[src/rtl/us_beam_pkg.sv]
`default_nettype none
// ============================================================================
// Package    : us_beam_pkg
// Description: Shared types and helpers for the beamformer delay arbitration.
//              Provides the arbiter state encoding, operand/delay width
//              defaults and the rotating-pointer priority picker.
// Revision   : 1.0  initial release
// ============================================================================
package us_beam_pkg;

    localparam int COORD_W_DEF = 16;
    localparam int DELAY_W_DEF = 8;

    // rr_pick works on a fixed-size vector so it can serve any NUM_REQ <= RR_MAX
    localparam int RR_MAX   = 32;
    localparam int RR_IDX_W = 5;
    localparam int RR_CNT_W = 6;

    typedef enum logic [1:0] {
        S_IDLE  = 2'd0,
        S_ISSUE = 2'd1,
        S_WAIT  = 2'd2,
        S_RESP  = 2'd3
    } arb_state_t;

    // First set bit of req[n-1:0], scanning ptr, ptr+1, ... modulo n.
    function automatic logic [RR_IDX_W-1:0] rr_pick(
        input logic [RR_MAX-1:0]   req,
        input logic [RR_CNT_W-1:0] n,
        input logic [RR_CNT_W-1:0] ptr
    );
        logic [RR_IDX_W-1:0] pick;
        logic [RR_CNT_W-1:0] idx;
        logic [RR_CNT_W-1:0] k6;
        logic                found;
        pick  = '0;
        found = 1'b0;
        for (int k = 0; k < RR_MAX; k++) begin
            k6  = RR_CNT_W'(k);
            idx = ptr + k6;
            if (idx >= n) begin
                idx = idx - n;
            end
            if ((k6 < n) && !found && req[idx[RR_IDX_W-1:0]]) begin
                pick  = idx[RR_IDX_W-1:0];
                found = 1'b1;
            end
        end
        return pick;
    endfunction

endpackage
`default_nettype wire

[src/rtl/rr_arbiter.sv]
`default_nettype none
// ============================================================================
// Module     : rr_arbiter
// Description: Combinational round-robin picker. Returns the first requesting
//              index at or after rr_ptr_i (wrapping), plus an any-request flag.
//              Supports up to 32 requesters.
// Revision   : 1.0  initial release
// ============================================================================
module rr_arbiter
    import us_beam_pkg::*;
#(
    parameter  int NUM_REQ = 4,
    localparam int IDX_W   = (NUM_REQ > 1) ? $clog2(NUM_REQ) : 1
) (
    input  logic [NUM_REQ-1:0] req_i,
    input  logic [IDX_W-1:0]   rr_ptr_i,
    output logic [IDX_W-1:0]   grant_idx_o,
    output logic               any_req_o
);

    logic [RR_MAX-1:0]   req_w;
    logic [RR_IDX_W-1:0] pick_w;
    logic                unused_w;

    always_comb begin
        req_w              = '0;
        req_w[NUM_REQ-1:0] = req_i;
        pick_w             = rr_pick(req_w, RR_CNT_W'(NUM_REQ), RR_CNT_W'(rr_ptr_i));
    end

    assign grant_idx_o = pick_w[IDX_W-1:0];
    assign any_req_o   = |req_i;
    assign unused_w    = ^pick_w;

endmodule
`default_nettype wire

[src/rtl/delay_calc_arb.sv]
`default_nettype none
// ============================================================================
// Module     : delay_calc_arb
// Description: Round-robin sharing of one delay_calc unit between NUM_REQ
//              requesters: latch operands, pulse start, wait for done, return
//              the delay with a one-cycle one-hot ack. Optional WAIT timeout
//              enabled with `define DELAY_ARB_TIMEOUT_EN.
// Revision   : 1.0  initial release
// ============================================================================
module delay_calc_arb
    import us_beam_pkg::*;
#(
    parameter int NUM_REQ        = 4,
    parameter int COORD_W        = COORD_W_DEF,
    parameter int DELAY_W        = DELAY_W_DEF,
    parameter int TIMEOUT_CYCLES = 1023
) (
    input  logic                       clk,
    input  logic                       reset,
    input  logic [NUM_REQ-1:0]         req,
    input  logic [NUM_REQ*COORD_W-1:0] x_i_flat,
    input  logic [NUM_REQ*COORD_W-1:0] z_i_flat,
    input  logic [NUM_REQ*COORD_W-1:0] x_f_flat,
    input  logic [NUM_REQ*COORD_W-1:0] z_f_flat,
    output logic [NUM_REQ-1:0]         ack,
    output logic [DELAY_W-1:0]         delay_out,
    output logic                       busy,
    output logic                       calc_start,
    output logic [COORD_W-1:0]         calc_x_i,
    output logic [COORD_W-1:0]         calc_z_i,
    output logic [COORD_W-1:0]         calc_x_f,
    output logic [COORD_W-1:0]         calc_z_f,
    input  logic                       calc_done,
    input  logic [DELAY_W-1:0]         calc_delay,
    output logic                       err
);

    localparam int IDX_W = (NUM_REQ > 1) ? $clog2(NUM_REQ) : 1;

    arb_state_t           state_q, state_d;
    logic [IDX_W-1:0]     rr_ptr_q, rr_ptr_d;
    logic [IDX_W-1:0]     grant_q, grant_d;
    logic [NUM_REQ-1:0]   ack_q, ack_d;
    logic [DELAY_W-1:0]   dout_q, dout_d;
    logic                 busy_q, busy_d;
    logic                 start_q, start_d;
    logic                 err_q, err_d;
    logic [COORD_W-1:0]   cxi_q, cxi_d, czi_q, czi_d, cxf_q, cxf_d, czf_q, czf_d;

    logic [IDX_W-1:0]     pick_w;
    logic                 any_req_w;
    logic                 tmo_hit_w;

    logic [COORD_W-1:0]   xi_w [NUM_REQ];
    logic [COORD_W-1:0]   zi_w [NUM_REQ];
    logic [COORD_W-1:0]   xf_w [NUM_REQ];
    logic [COORD_W-1:0]   zf_w [NUM_REQ];

    for (genvar r = 0; r < NUM_REQ; r++) begin : g_unpack
        assign xi_w[r] = x_i_flat[(r+1)*COORD_W-1 -: COORD_W];
        assign zi_w[r] = z_i_flat[(r+1)*COORD_W-1 -: COORD_W];
        assign xf_w[r] = x_f_flat[(r+1)*COORD_W-1 -: COORD_W];
        assign zf_w[r] = z_f_flat[(r+1)*COORD_W-1 -: COORD_W];
    end

    rr_arbiter #(
        .NUM_REQ     (NUM_REQ)
    ) u_rr_arbiter (
        .req_i       (req),
        .rr_ptr_i    (rr_ptr_q),
        .grant_idx_o (pick_w),
        .any_req_o   (any_req_w)
    );

`ifdef DELAY_ARB_TIMEOUT_EN
    localparam int TMO_W = (TIMEOUT_CYCLES > 1) ? $clog2(TIMEOUT_CYCLES + 1) : 1;

    logic [TMO_W-1:0] tmo_cnt_q, tmo_cnt_d;

    // Cleared while in ISSUE so the first WAIT cycle sees zero.
    always_comb begin
        tmo_cnt_d = tmo_cnt_q;
        if (state_q == S_ISSUE) begin
            tmo_cnt_d = '0;
        end else if (state_q == S_WAIT) begin
            tmo_cnt_d = tmo_cnt_q + 1'b1;
        end
    end

    always_ff @(posedge clk) begin
        if (reset) begin
            tmo_cnt_q <= '0;
        end else begin
            tmo_cnt_q <= tmo_cnt_d;
        end
    end

    assign tmo_hit_w = (state_q == S_WAIT) && (tmo_cnt_q == TMO_W'(TIMEOUT_CYCLES - 1));
`else
    logic [31:0] unused_tmo_w;
    assign unused_tmo_w = TIMEOUT_CYCLES;
    assign tmo_hit_w    = 1'b0;
`endif

    always_comb begin
        state_d  = state_q;
        rr_ptr_d = rr_ptr_q;
        grant_d  = grant_q;
        ack_d    = '0;
        dout_d   = dout_q;
        start_d  = 1'b0;
        err_d    = 1'b0;
        cxi_d    = cxi_q;
        czi_d    = czi_q;
        cxf_d    = cxf_q;
        czf_d    = czf_q;

        case (state_q)
            S_IDLE: begin
                if (any_req_w) begin
                    grant_d = pick_w;
                    cxi_d   = xi_w[pick_w];
                    czi_d   = zi_w[pick_w];
                    cxf_d   = xf_w[pick_w];
                    czf_d   = zf_w[pick_w];
                    start_d = 1'b1;
                    state_d = S_ISSUE;
                end
            end
            S_ISSUE: begin
                state_d = S_WAIT;
            end
            S_WAIT: begin
                // A real result arriving on the timeout cycle takes precedence.
                if (calc_done) begin
                    dout_d         = calc_delay;
                    ack_d[grant_q] = 1'b1;
                    state_d        = S_RESP;
                end else if (tmo_hit_w) begin
                    dout_d         = '1;
                    ack_d[grant_q] = 1'b1;
                    err_d          = 1'b1;
                    state_d        = S_RESP;
                end
            end
            S_RESP: begin
                rr_ptr_d = (grant_q == IDX_W'(NUM_REQ - 1)) ? '0 : grant_q + 1'b1;
                state_d  = S_IDLE;
            end
            default: begin
                state_d = S_IDLE;
            end
        endcase

        busy_d = (state_d != S_IDLE);
    end

    always_ff @(posedge clk) begin
        if (reset) begin
            state_q  <= S_IDLE;
            rr_ptr_q <= '0;
            grant_q  <= '0;
            ack_q    <= '0;
            dout_q   <= '0;
            busy_q   <= 1'b0;
            start_q  <= 1'b0;
            err_q    <= 1'b0;
            cxi_q    <= '0;
            czi_q    <= '0;
            cxf_q    <= '0;
            czf_q    <= '0;
        end else begin
            state_q  <= state_d;
            rr_ptr_q <= rr_ptr_d;
            grant_q  <= grant_d;
            ack_q    <= ack_d;
            dout_q   <= dout_d;
            busy_q   <= busy_d;
            start_q  <= start_d;
            err_q    <= err_d;
            cxi_q    <= cxi_d;
            czi_q    <= czi_d;
            cxf_q    <= cxf_d;
            czf_q    <= czf_d;
        end
    end

    assign ack        = ack_q;
    assign delay_out  = dout_q;
    assign busy       = busy_q;
    assign calc_start = start_q;
    assign calc_x_i   = cxi_q;
    assign calc_z_i   = czi_q;
    assign calc_x_f   = cxf_q;
    assign calc_z_f   = czf_q;
    assign err        = err_q;

endmodule
`default_nettype wire

[config.mk]
export PLATFORM = asap7
export DESIGN_NAME = delay_calc_arb
export DESIGN_NICKNAME = d
export VERILOG_FILES = /design/src/rtl/us_beam_pkg.sv /design/src/rtl/rr_arbiter.sv /design/src/rtl/delay_calc_arb.sv
export SDC_FILE = /design/constraint.sdc
export NUM_CORES = 1
export LEC_CHECK = 0
export BUFFER_PORTS_ARGS = -buffer_cell BUFx2_ASAP7_75t_R
export CORE_ASPECT_RATIO = 1.75
export CORE_MARGIN = 1
export CORE_UTILIZATION = 50
export CORNER = BC
export DETAILED_ROUTE_END_ITERATION = 16
export PLACE_DENSITY_LB_ADDON = 0.08
export SLEW_MARGIN = 20
export SYNTH_ARGS = -nofsm -noshare
export SYNTH_HDL_FRONTEND = slang
export SYNTH_SLANG_ARGS = --single-unit
export TNS_END_PERCENT = 5
[constraint.sdc]
# times in ps, capacitances in fF
create_clock -name clk -period 615 [get_ports clk]
set_clock_uncertainty 5 [all_clocks]
set_input_delay 61.5 -clock clk [delete_from_list [all_inputs] [get_ports clk]]
set_output_delay 61.5 -clock clk [all_outputs]
set_load 5 [all_outputs]
==> results of run 1 <==
synthesized netlist by cell type:
cell      count  area share, %
AND2x2      182             20
INVx1        88            4.9
AO21x1       84            9.4
DFFHQNx1     84             31
OA21x2       48            6.3
AO221x1      44            8.2
BUFx2        43            4.0
OA211x2      34            5.1
AND3x1       22            2.5
OR3x1        22            2.5
NAND2x1      14            1.6
BUFx3         6           0.67
BUFx6f        5           0.93
AND2x4        2           0.37
OR2x2         2           0.22
OR4x1         2           0.26
XOR2x2        2           0.41
AO21x2        1           0.13
AOI21x1       1           0.15
AOI221x1      1           0.26
NAND3x1       1           0.21
NOR2x1        1           0.11
OAI21x1       1           0.15
TIELOx1       1          0.056
metal layers:
layer  global-route usage (%)  up-vias
M6                          0        2
M1                          -     2933
M5                       8.55        4
M7                          0        -
M4                       6.79      232
M2                       23.7     3578
M3                       23.4      588
critical path: cells and delay by family (launching register included):
family	cells	cell delay [ps]
AND/OR/NAND/NOR	3	86
AO/OA/AOI/OAI	3	146
flip-flops	1	54
power by group through the flow:
stage	registers, mW	clock network (mW)	logic (mW)
CTS	0.302	0.151	0.432
detailed placement	0.311	0	0.431
global route	0.304	0.156	0.448
finish	0.302	0.150	0.432
global placement	0.311	0	0.430
floorplan	0.308	0	0.334
logic make-up (layout without fill, tap and decap cells):
kind of cell | count (synthesis) | after routing | synth area share, %
AOI/OAI and AO/OA | 214 | 214 | 29.6
xor gates and xnor gates | 2 | 2 | 0.410
buffers and inverters | 142 | 454 | 10.5
DFF | 84 | 84 | 31.3
other | 1 | 1 | 0.0559
and+or+nand+nor | 248 | 248 | 28.0
how the worst max path moves through the flow:
stage,startpoint,endpoint,depth (start not counted)
after floorplan,req[3],calc_x_i[7]$_SDFFE_PP0P_,8
after global placement,req[0],calc_x_i[13]$_SDFFE_PP0P_,6
after detailed placement,req[0],calc_z_f[9]$_SDFFE_PP0P_,6
after CTS,rr_ptr_q[0]$_SDFFE_PP0P_,calc_x_i[10]$_SDFFE_PP0P_,5
after global routing,rr_ptr_q[0]$_SDFFE_PP0P_,calc_z_f[3]$_SDFFE_PP0P_,5
final,rr_ptr_q[1]$_SDFFE_PP0P_,calc_x_i[10]$_SDFFE_PP0P_,6
cell type report:
cell class	count	share of cell area, %
clock inverters	6	1.16
flip-flops and latches	84	23.2
clock buffers	10	1.29
inverters	88	3.65
well taps	120	3.32
tie cells	1	0.0415
multi-input cells	464	43.1
repair buffers	350	24.2
through the flow:
stage / cells / setup slack, ps / instance area (um^2)
2_1_floorplan: 691 / 395 / 78.2
3_3_place_gp: 1107 / 286 / 103
3_5_place_dp: 1107 / 283 / 103
4_1_cts: 1123 / 309 / 105
5_1_grt: 1123 / 296 / 105
6_report: 1123 / 298 / 105
registers in the layout, indices dropped and copies added, names as in the netlist:
| register | count |
|---|---|
| calc_z_i | 16 |
| calc_x_i | 16 |
| calc_start | 1 |
| calc_x_f | 16 |
| rr_ptr_q | 2 |
| delay_out | 8 |
| calc_z_f | 16 |
| busy | 1 |
| grant_q | 2 |
| state_q | 2 |
| ack | 4 |
==> flow_summary.yaml, run 1 <==
setup_path:
  cp-end-kind: "flop"
  worstSetupPathType: "reg -> reg"
  arrival_ps: 360
  cp_max_fo: 93
  critPathLaunchType: "flop"
  r2r-end: "calc_x_i[10]$_SDFFE_PP0P_"
  crit_path_frequent_cell: "AND2x2"
  r2r_slack_ps: 298
  slowest_delay_ps: 101
  r2r-start: "rr_ptr_q[1]$_SDFFE_PP0P_"
  path_cells: "AND2x2, OA21x2, AO221x2, AND2x2, OR3x1, OA211x2"
  ff2ff_path_depth: 6
  required_ps: 658
  slowest_stage: "AO221x2"
logic_synthesis:
  synth_area_per_cell_um2: 0.113
  syn-num-nets: 962
  synthCells: 691
  ys_seq_elements: 84
  synth_seq_area_share_pct: 31.3
  ys_warn_count: 1
  synth.distinct_cells: 24
  syn_area_um2: 78.2
clocking:
  post_cts_resize_count: 0
  htree_levels: 3
  post-cts-setup-buffers: 0
  clockRootBuffer: "BUFx4"
  cts_hold_buf: 0
  cts.clk_slew.worst_paths_ps: 22
  cts.sinks: 84
  cts_made_buffers: 9
  cts_tree: "built"
  cts.path.max_buffers: 2
  clock_latency_ps: 49
layout:
  drive_gt1_share_pct: 63.6
  multi_input_comb_area_um2: 45.4
  nets: 1269
  layout_commonest_cell: "BUFx2"
  layout_common_cells: "348 x BUFx2, 182 x AND2x2, 88 x INVx1, 84 x AO21x1, 84 x DFFHQNx1"
  syn2layout_area_growth_pct: 34.9
  utilization_pct: 69.3
  n_antenna_cell: 0
  register_area_um2: 24.5
  fillerInstances: 935
worst_hold_path:
  hold_end: "state_q[0]$_SDFF_PP0_"
  hold_start: "reset"
  hold_depth: 2
  hp-class: "in -> reg"
placement:
  place.gp.congestion: 0.561
  dp_hpwl_um: 1760
  numPortBuffers: 348
global_routing:
  grt_pass1_wl_um: 3410
  grt_usage_pct: 12.6
  grt_max_degree: 95
  grt_pass1_vias: 7113
  grt_overflow: 0
die:
  die_y_um: 18.5
  io_pins: 350
  initial_utilization_pct: 51.4
  num_rows: 60
  fp.coreArea_um2: 152
  die-area_um2: 212
  dieWidth_um: 11.5
detailed_routing:
  vias: 7337
  drtAntennaViolNets: 0
  wire_per_inst_um: 2.03
  finalWirelength_um: 2280
  drt_iter0_markers: 179
  viasPerCell: 6.53
  wl_m3_um: 977
  drt-m2-wl_um: 693
  drc: 0
  drt_pass1_iterations: 4
  wl_m4_um: 337
sta:
  rsz0062_at_grt: "no"
  fmax_ghz: 3.16
  tightest_slew_ps: 240
  maxSlewViolCount: 0
  relSlewSlack_pct: 24.9
  hold-worst-slack_ps: 15.0
  finalSetupTns_ps: 0
  post-route-min-period_ps: 317
  post-route-period-util_pct: 51.5
  finalHoldViolCount: 0
  setup_viol: 0
flow_run:
  timing.max_cap.violations: 0
pwr:
  ir_worst_vdd_v: 0.00251
  powerDensity_nw_per_um2: 8380
  switchingPower_mw: 0.327
  p_seq_share_pct: 34.2
  swShare_pct: 37.0
  clockPowerShare_pct: 17.0
  p_int_mw: 0.557
  pwr-share-comb_pct: 48.8
  fin_total_pwr_mw: 0.884
  p_leak_nw: 67.5
run_status:
  status: "completed"
Power figures use the tool's default switching activity.
==> inputs of run 2 (changes only) <==
--- a/config.mk
+++ b/config.mk
@@ -5,10 +5,11 @@
 export SDC_FILE = /design/constraint.sdc
 export NUM_CORES = 1
 export LEC_CHECK = 0
+export ABC_AREA = 1
 export BUFFER_PORTS_ARGS = -buffer_cell BUFx2_ASAP7_75t_R
 export CORE_ASPECT_RATIO = 1.75
 export CORE_MARGIN = 1
-export CORE_UTILIZATION = 50
+export CORE_UTILIZATION = 51
 export CORNER = BC
 export DETAILED_ROUTE_END_ITERATION = 16
 export PLACE_DENSITY_LB_ADDON = 0.08
==> constraint.sdc (replaced) <==
# times in ps, capacitances in fF
create_clock -name clk -period 296 [get_ports clk]
set_clock_uncertainty 5 [all_clocks]
set_input_delay 29.6 -clock clk [delete_from_list [all_inputs] [get_ports clk]]
set_output_delay 29.6 -clock clk [all_outputs]
set_load 5 [all_outputs]
==> flow_summary.yaml, run 2 <==
setup_path:
  crit_family: "compound AO/OA/AOI/OAI gates"
  required_ps: 329
  cp.buffers_inverters: 3
  crit_path_frequent_cell: "AOI21x1"
  cp-end-kind: "flop"
  arrival_ps: 323
  slowest_stage: "DFFHQNx2"
  path_cells: "BUFx6f, NAND2x1, AOI21x1, NOR2x2, INVx1, NOR2x1, AOI21x1, BUFx24, OAI21x1, AOI21x1, NOR2x1, AOI21x1"
  cp_max_fo: 61
  slowest_delay_ps: 56
  worstSetupPathType: "reg -> reg"
  critPathLaunchType: "flop"
die:
  die-area_um2: 271
  fp.coreArea_um2: 204
  dieWidth_um: 12.9
  io_pins: 350
  initial_utilization_pct: 51.7
  die_y_um: 21.0
  num_rows: 70
global_routing:
  grt_usage_pct: 13.5
  grt_overflow: 0
  grt_max_degree: 62
  grt_pass1_vias: 9875
  grt_pass1_wl_um: 4690
flow_run:
  timing.max_cap.violations: 0
sta:
  finalSetupTns_ps: 0
  post-route-period-util_pct: 98.2
  setup_viol: 0
  hold-worst-slack_ps: 1.59
  finalHoldViolCount: 0
  post-route-min-period_ps: 291
  relSlewSlack_pct: 60.4
  maxSlewViolCount: 0
  setup_slack_ps: 5.41
  tightest_slew_ps: 127
  fmax_ghz: 3.44
logic_synthesis:
  ys_seq_elements: 84
  synthArstFlopShare_pct: 0
  ys.flop_type: "DFFHQNx1"
  syn-num-nets: 1207
  synth_seq_area_share_pct: 23.2
  synthCells: 936
  yosysTopAreaCellShare_pct: 23.2
  synth_common_cells: "146 x NAND2x1, 137 x OAI21x1, 96 x INVx1"
  yosys-top-cells-area: "DFFHQNx1 23%, OAI21x1 15%, NAND2x1 12%"
  ys_warn_count: 1
  synth.distinct_cells: 23
  synth.most_common_cell: "NAND2x1"
  syn_area_um2: 106
  synth_top_area_cell: "DFFHQNx1"
  synth_area_per_cell_um2: 0.113
placement:
  place_area_um2: 134
  place_inst: 1379
  place_ws_ps: 4.82
  place.gp.congestion: 0.604
  dp_hpwl_um: 2270
  numPortBuffers: 348
layout:
  nets: 1674
  syn2layout_area_growth_pct: 40.5
  fillerInstances: 1133
  fin_area_um2: 148
  layout_commonest_cell: "BUFx2"
  layout_common_cells: "495 x BUFx2, 145 x NAND2x1, 137 x OAI21x1, 95 x INVx1"
  drive_gt1_share_pct: 44.8
  n_antenna_cell: 0
  finalNonFillerCells: 1548
  utilization_pct: 72.7
clocking:
  clockRootBuffer: "BUFx4"
  cts_made_buffers: 9
  htree_levels: 3
  cts.path.max_buffers: 2
  cts.sinks: 84
  clock_latency_ps: 50
  cts_tree: "built"
  cts.clk_slew.worst_paths_ps: 22
detailed_routing:
  viasPerCell: 6.53
  drc: 0
  wire_per_inst_um: 1.97
  vias: 10100
  finalWirelength_um: 3040
  drt_pass1_iterations: 4
  drtAntennaViolNets: 0
  wl_m4_um: 409
  wl_m3_um: 1470
  drt_iter0_markers: 89
  drt-m2-wl_um: 929
pwr:
  fin_total_pwr_mw: 2.25
  p_leak_nw: 93.5
  powerDensity_nw_per_um2: 15200
  ir_worst_vdd_v: 0.00825
run_status:
  status: "completed"
worst_hold_path:
  hp-class: "in -> reg"
-- run 2: path summary, 6_finish.rpt --
path | start | endpoint | slack, ps | depth (start not counted)
min reg2reg | calc_x_f[3]$_SDFFE_PP0P_ | calc_x_f[3]$_SDFFE_PP0P_ | 41 | 2
max | rr_ptr_q[0]$_SDFFE_PP0P_ | calc_x_f[10]$_SDFFE_PP0P_ | 5 | 12
min | x_i_flat[24] | calc_x_i[8]$_SDFFE_PP0P_ | 2 | 5
max reg2reg | rr_ptr_q[0]$_SDFFE_PP0P_ | calc_x_f[10]$_SDFFE_PP0P_ | 5 | 12
-- run 2: power breakdown --
group | total, mW | internal (mW) | switching (mW)
clock | 0.337 | 0.156 | 0.181
sequential | 0.612 | 0.569 | 0.0439
combinational | 1.30 | 0.522 | 0.778
-- run 2: logic make-up after synthesis --
family / count (synthesis) / share of synthesized area (%)
simple gates: 391 / 36.9
buf+inv: 174 / 9.66
flops: 84 / 23.2
compound gates: 284 / 29.9
xor+xnor: 2 / 0.304
other cells: 1 / 0.0414
-- run 2: area by class of cell --
class | instances | area, um^2 | area share [%]
clock buffers | 11 | 1.59 | 1.07
clock inverters | 5 | 1.17 | 0.786
inverters | 98 | 4.36 | 2.94
multi-input cells | 677 | 71.0 | 47.9
flip-flops and latches | 84 | 24.5 | 16.5
well taps | 140 | 4.08 | 2.75
tie cells | 1 | 0.0437 | 0.0295
repair buffers | 532 | 41.6 | 28.0
-- run 2: layer usage --
metal  vias to the layer above  share of wire, %  global-route usage [%]
M1                        3976                 -                       -
M2                        5179                31                    26.8
M7                           -                 0                       0
M6                           2                 0                       0
M4                         197                13                    5.50
M5                           2               7.6                    6.39
M3                         754                48                    27.4
-- run 2: worst register-to-register path: stages (launching register included) --
cell and delay, ps:
DFFHQNx2 56, BUFx6f 22, NAND2x1 12, AOI21x1 16, NOR2x2 19, INVx1 12
NOR2x1 11, AOI21x1 21, BUFx24 31, OAI21x1 41, AOI21x1 12, NOR2x1 13
AOI21x1 9
-- run 2: repair_timing --
| action | in CTS | in global routing |
|---|---|---|
| hold buffers | 145 | 2 |
| gates resized for setup | 0 | 9 |
| endpoints found under the hold margin | 72 | 2 |
| setup endpoints to repair | 0 | 62 |
| setup buffers | 0 | 5 |
==> inputs of run 3 (changes only) <==
--- a/config.mk
+++ b/config.mk
@@ -5,11 +5,10 @@
 export SDC_FILE = /design/constraint.sdc
 export NUM_CORES = 1
 export LEC_CHECK = 0
-export ABC_AREA = 1
 export BUFFER_PORTS_ARGS = -buffer_cell BUFx2_ASAP7_75t_R
 export CORE_ASPECT_RATIO = 1.75
 export CORE_MARGIN = 1
-export CORE_UTILIZATION = 51
+export CORE_UTILIZATION = 47
 export CORNER = BC
 export DETAILED_ROUTE_END_ITERATION = 16
 export PLACE_DENSITY_LB_ADDON = 0.08
==> flow_summary.yaml, run 3 (synthesis results as in run 1) <==
sta:
  tightest_slew_ps: 122
  relSlewSlack_pct: 61.9
  rsz0062_at_grt: "no"
  setup_viol: 0
  maxSlewViolCount: 0
  post-route-period-util_pct: 83.7
  post-route-min-period_ps: 248
  finalHoldViolCount: 0
  hold-worst-slack_ps: 1.37
  fmax_ghz: 4.04
  finalSetupTns_ps: 0
setup_path:
  arrival_ps: 290
  worstSetupPathType: "reg -> reg"
  critPathLaunchType: "flop"
  r2r-end: "calc_x_i[10]$_SDFFE_PP0P_"
  path_cells: "AND2x2, OA21x2, AO221x2, BUFx6f, AND2x2, OR3x1, OA211x2"
  slowest_stage: "DFFHQNx1"
  cp.depth: 7
  required_ps: 338
  crit_path_frequent_cell: "AND2x2"
  ff2ff_path_depth: 7
  r2r_slack_ps: 48
  cp-end-kind: "flop"
  crit_family: "compound AO/OA/AOI/OAI gates"
  r2r-start: "rr_ptr_q[1]$_SDFFE_PP0P_"
  slowest_delay_ps: 52
  cp_max_fo: 26
  cp.buffers_inverters: 1
worst_hold_path:
  hold_start: "z_i_flat[0]"
  hold_depth: 3
  hold_end: "calc_z_i[0]$_SDFFE_PP0P_"
  hp-class: "in -> reg"
global_routing:
  grt_pass1_vias: 7200
  grt_overflow: 0
  grt_max_degree: 66
  grt_usage_pct: 12.2
  grt_pass1_wl_um: 3480
die:
  die-area_um2: 224
  fp.coreArea_um2: 163
  io_pins: 350
  num_rows: 62
  dieWidth_um: 11.7
  die_y_um: 19.1
  initial_utilization_pct: 48.0
detailed_routing:
  drt_pass1_iterations: 4
  drt_iter0_markers: 192
  finalWirelength_um: 2320
  drc: 0
  viasPerCell: 6.48
  drtAntennaViolNets: 0
  wire_per_inst_um: 2.02
  vias: 7465
pwr:
  p_seq_share_pct: 33.6
  ir_worst_vdd_v: 0.00644
  clockPowerShare_pct: 18.3
  p_int_mw: 1.21
  pwr-share-comb_pct: 48.1
  powerDensity_nw_per_um2: 17400
  switchingPower_mw: 0.658
  swShare_pct: 35.2
  p_leak_nw: 69.3
clocking:
  post-cts-setup-buffers: 0
  cts.clk_slew.worst_paths_ps: 21
  cts.path.max_buffers: 2
  cts.sinks: 84
  clockRootBuffer: "BUFx4"
  cts_tree: "built"
  clock_latency_ps: 49
  post_cts_resize_count: 0
  cts_made_buffers: 9
  htree_levels: 3
layout:
  fin_area_um2: 107
  finalNonFillerCells: 1152
  layout_common_cells: "365 x BUFx2, 182 x AND2x2, 88 x INVx1, 84 x AO21x1, 84 x DFFHQNx1"
  drive_gt1_share_pct: 64.5
  layout_commonest_cell: "BUFx2"
  syn2layout_area_growth_pct: 37.2
  n_antenna_cell: 0
  nets: 1294
placement:
  place_area_um2: 104
  place_inst: 1121
  numPortBuffers: 348
  place.gp.congestion: 0.569
  dp_hpwl_um: 1820
flow_run:
  timing.max_cap.violations: 0
run_status:
  status: "completed"
## run 3: cell types whose count changed in the layout (fill, tap and decap cells not counted), sizes merged, moves of 43 or more
cell   delta
NOR2     -75
AO221    +44
AOI21    -82
AO21     +43
AND2    +134
BUF     -153
NAND3    -60
NAND2   -132
OAI21   -136
## run 3: repair_timing
action / 4_1_cts / 5_1_grt
hold buffers: 10 / 5
endpoints found under the hold margin: 10 / 5
endpoints found under the setup margin: 0 / 0
## run 3: worst max path at each step
stage                              from                        end  slack, ps
5_1_grt        rr_ptr_q[1]$_SDFFE_PP0P_  calc_x_i[10]$_SDFFE_PP0P_         40
2_1_floorplan  rr_ptr_q[1]$_SDFFE_PP0P_  calc_x_f[10]$_SDFFE_PP0P_         83
3_3_place_gp   rr_ptr_q[1]$_SDFFE_PP0P_   calc_z_f[9]$_SDFFE_PP0P_         48
3_5_place_dp   rr_ptr_q[1]$_SDFFE_PP0P_   calc_z_f[9]$_SDFFE_PP0P_         46
4_1_cts        rr_ptr_q[1]$_SDFFE_PP0P_   calc_z_f[9]$_SDFFE_PP0P_         50
6_report       rr_ptr_q[1]$_SDFFE_PP0P_  calc_x_i[10]$_SDFFE_PP0P_         48
## run 3: power by group through the flow
stage | Combinational, mW | Clock [mW] | Sequential (mW)
global placement | 0.894 | 0 | 0.645
finish | 0.898 | 0.342 | 0.627
detailed placement | 0.895 | 0 | 0.645
global route | 0.935 | 0.357 | 0.631
CTS | 0.901 | 0.345 | 0.628
floorplan | 0.694 | 0 | 0.640
## run 3: through the flow
step                utilization (%)  setup WS [ps]  power, mW
global placement               63.9           48.5       1.54
detailed placement             63.9           45.7       1.54
finish                         65.9           48.3       1.87
global route                   65.9           40.4       1.92
floorplan                         -           82.9       1.33
CTS                            65.7           50.0       1.87
## run 3: final cells by class
type                       instances  area [um^2]
clock buffer                      15         2.17
tie                                1       0.0437
fill                             949         55.4
timing repair buffer             375         27.6
tap                              124         3.62
clock inverter                     1       0.0729
sequential                        84         24.5
multi-input combinational        464         45.4
inverter                          88         3.85
## run 3: worst min-delay path: stages
cell	delay, ps
BUFx2	10
AO21x1	13
AO221x1	15
## run 3: layer usage
| metal | part of all wire [%] | GRT usage (%) | wire length, um | up-vias |
|---|---|---|---|---|
| M1 | - | - | - | 2983 |
| M6 | 0 | 0 | 0 | 0 |
| M7 | 0 | 0 | 0 | - |
| M2 | 31 | 23.4 | 718 | 3705 |
| M3 | 44 | 22.8 | 1010 | 562 |
| M4 | 14 | 6.06 | 326 | 215 |
| M5 | 11 | 8.23 | 264 | 0 |
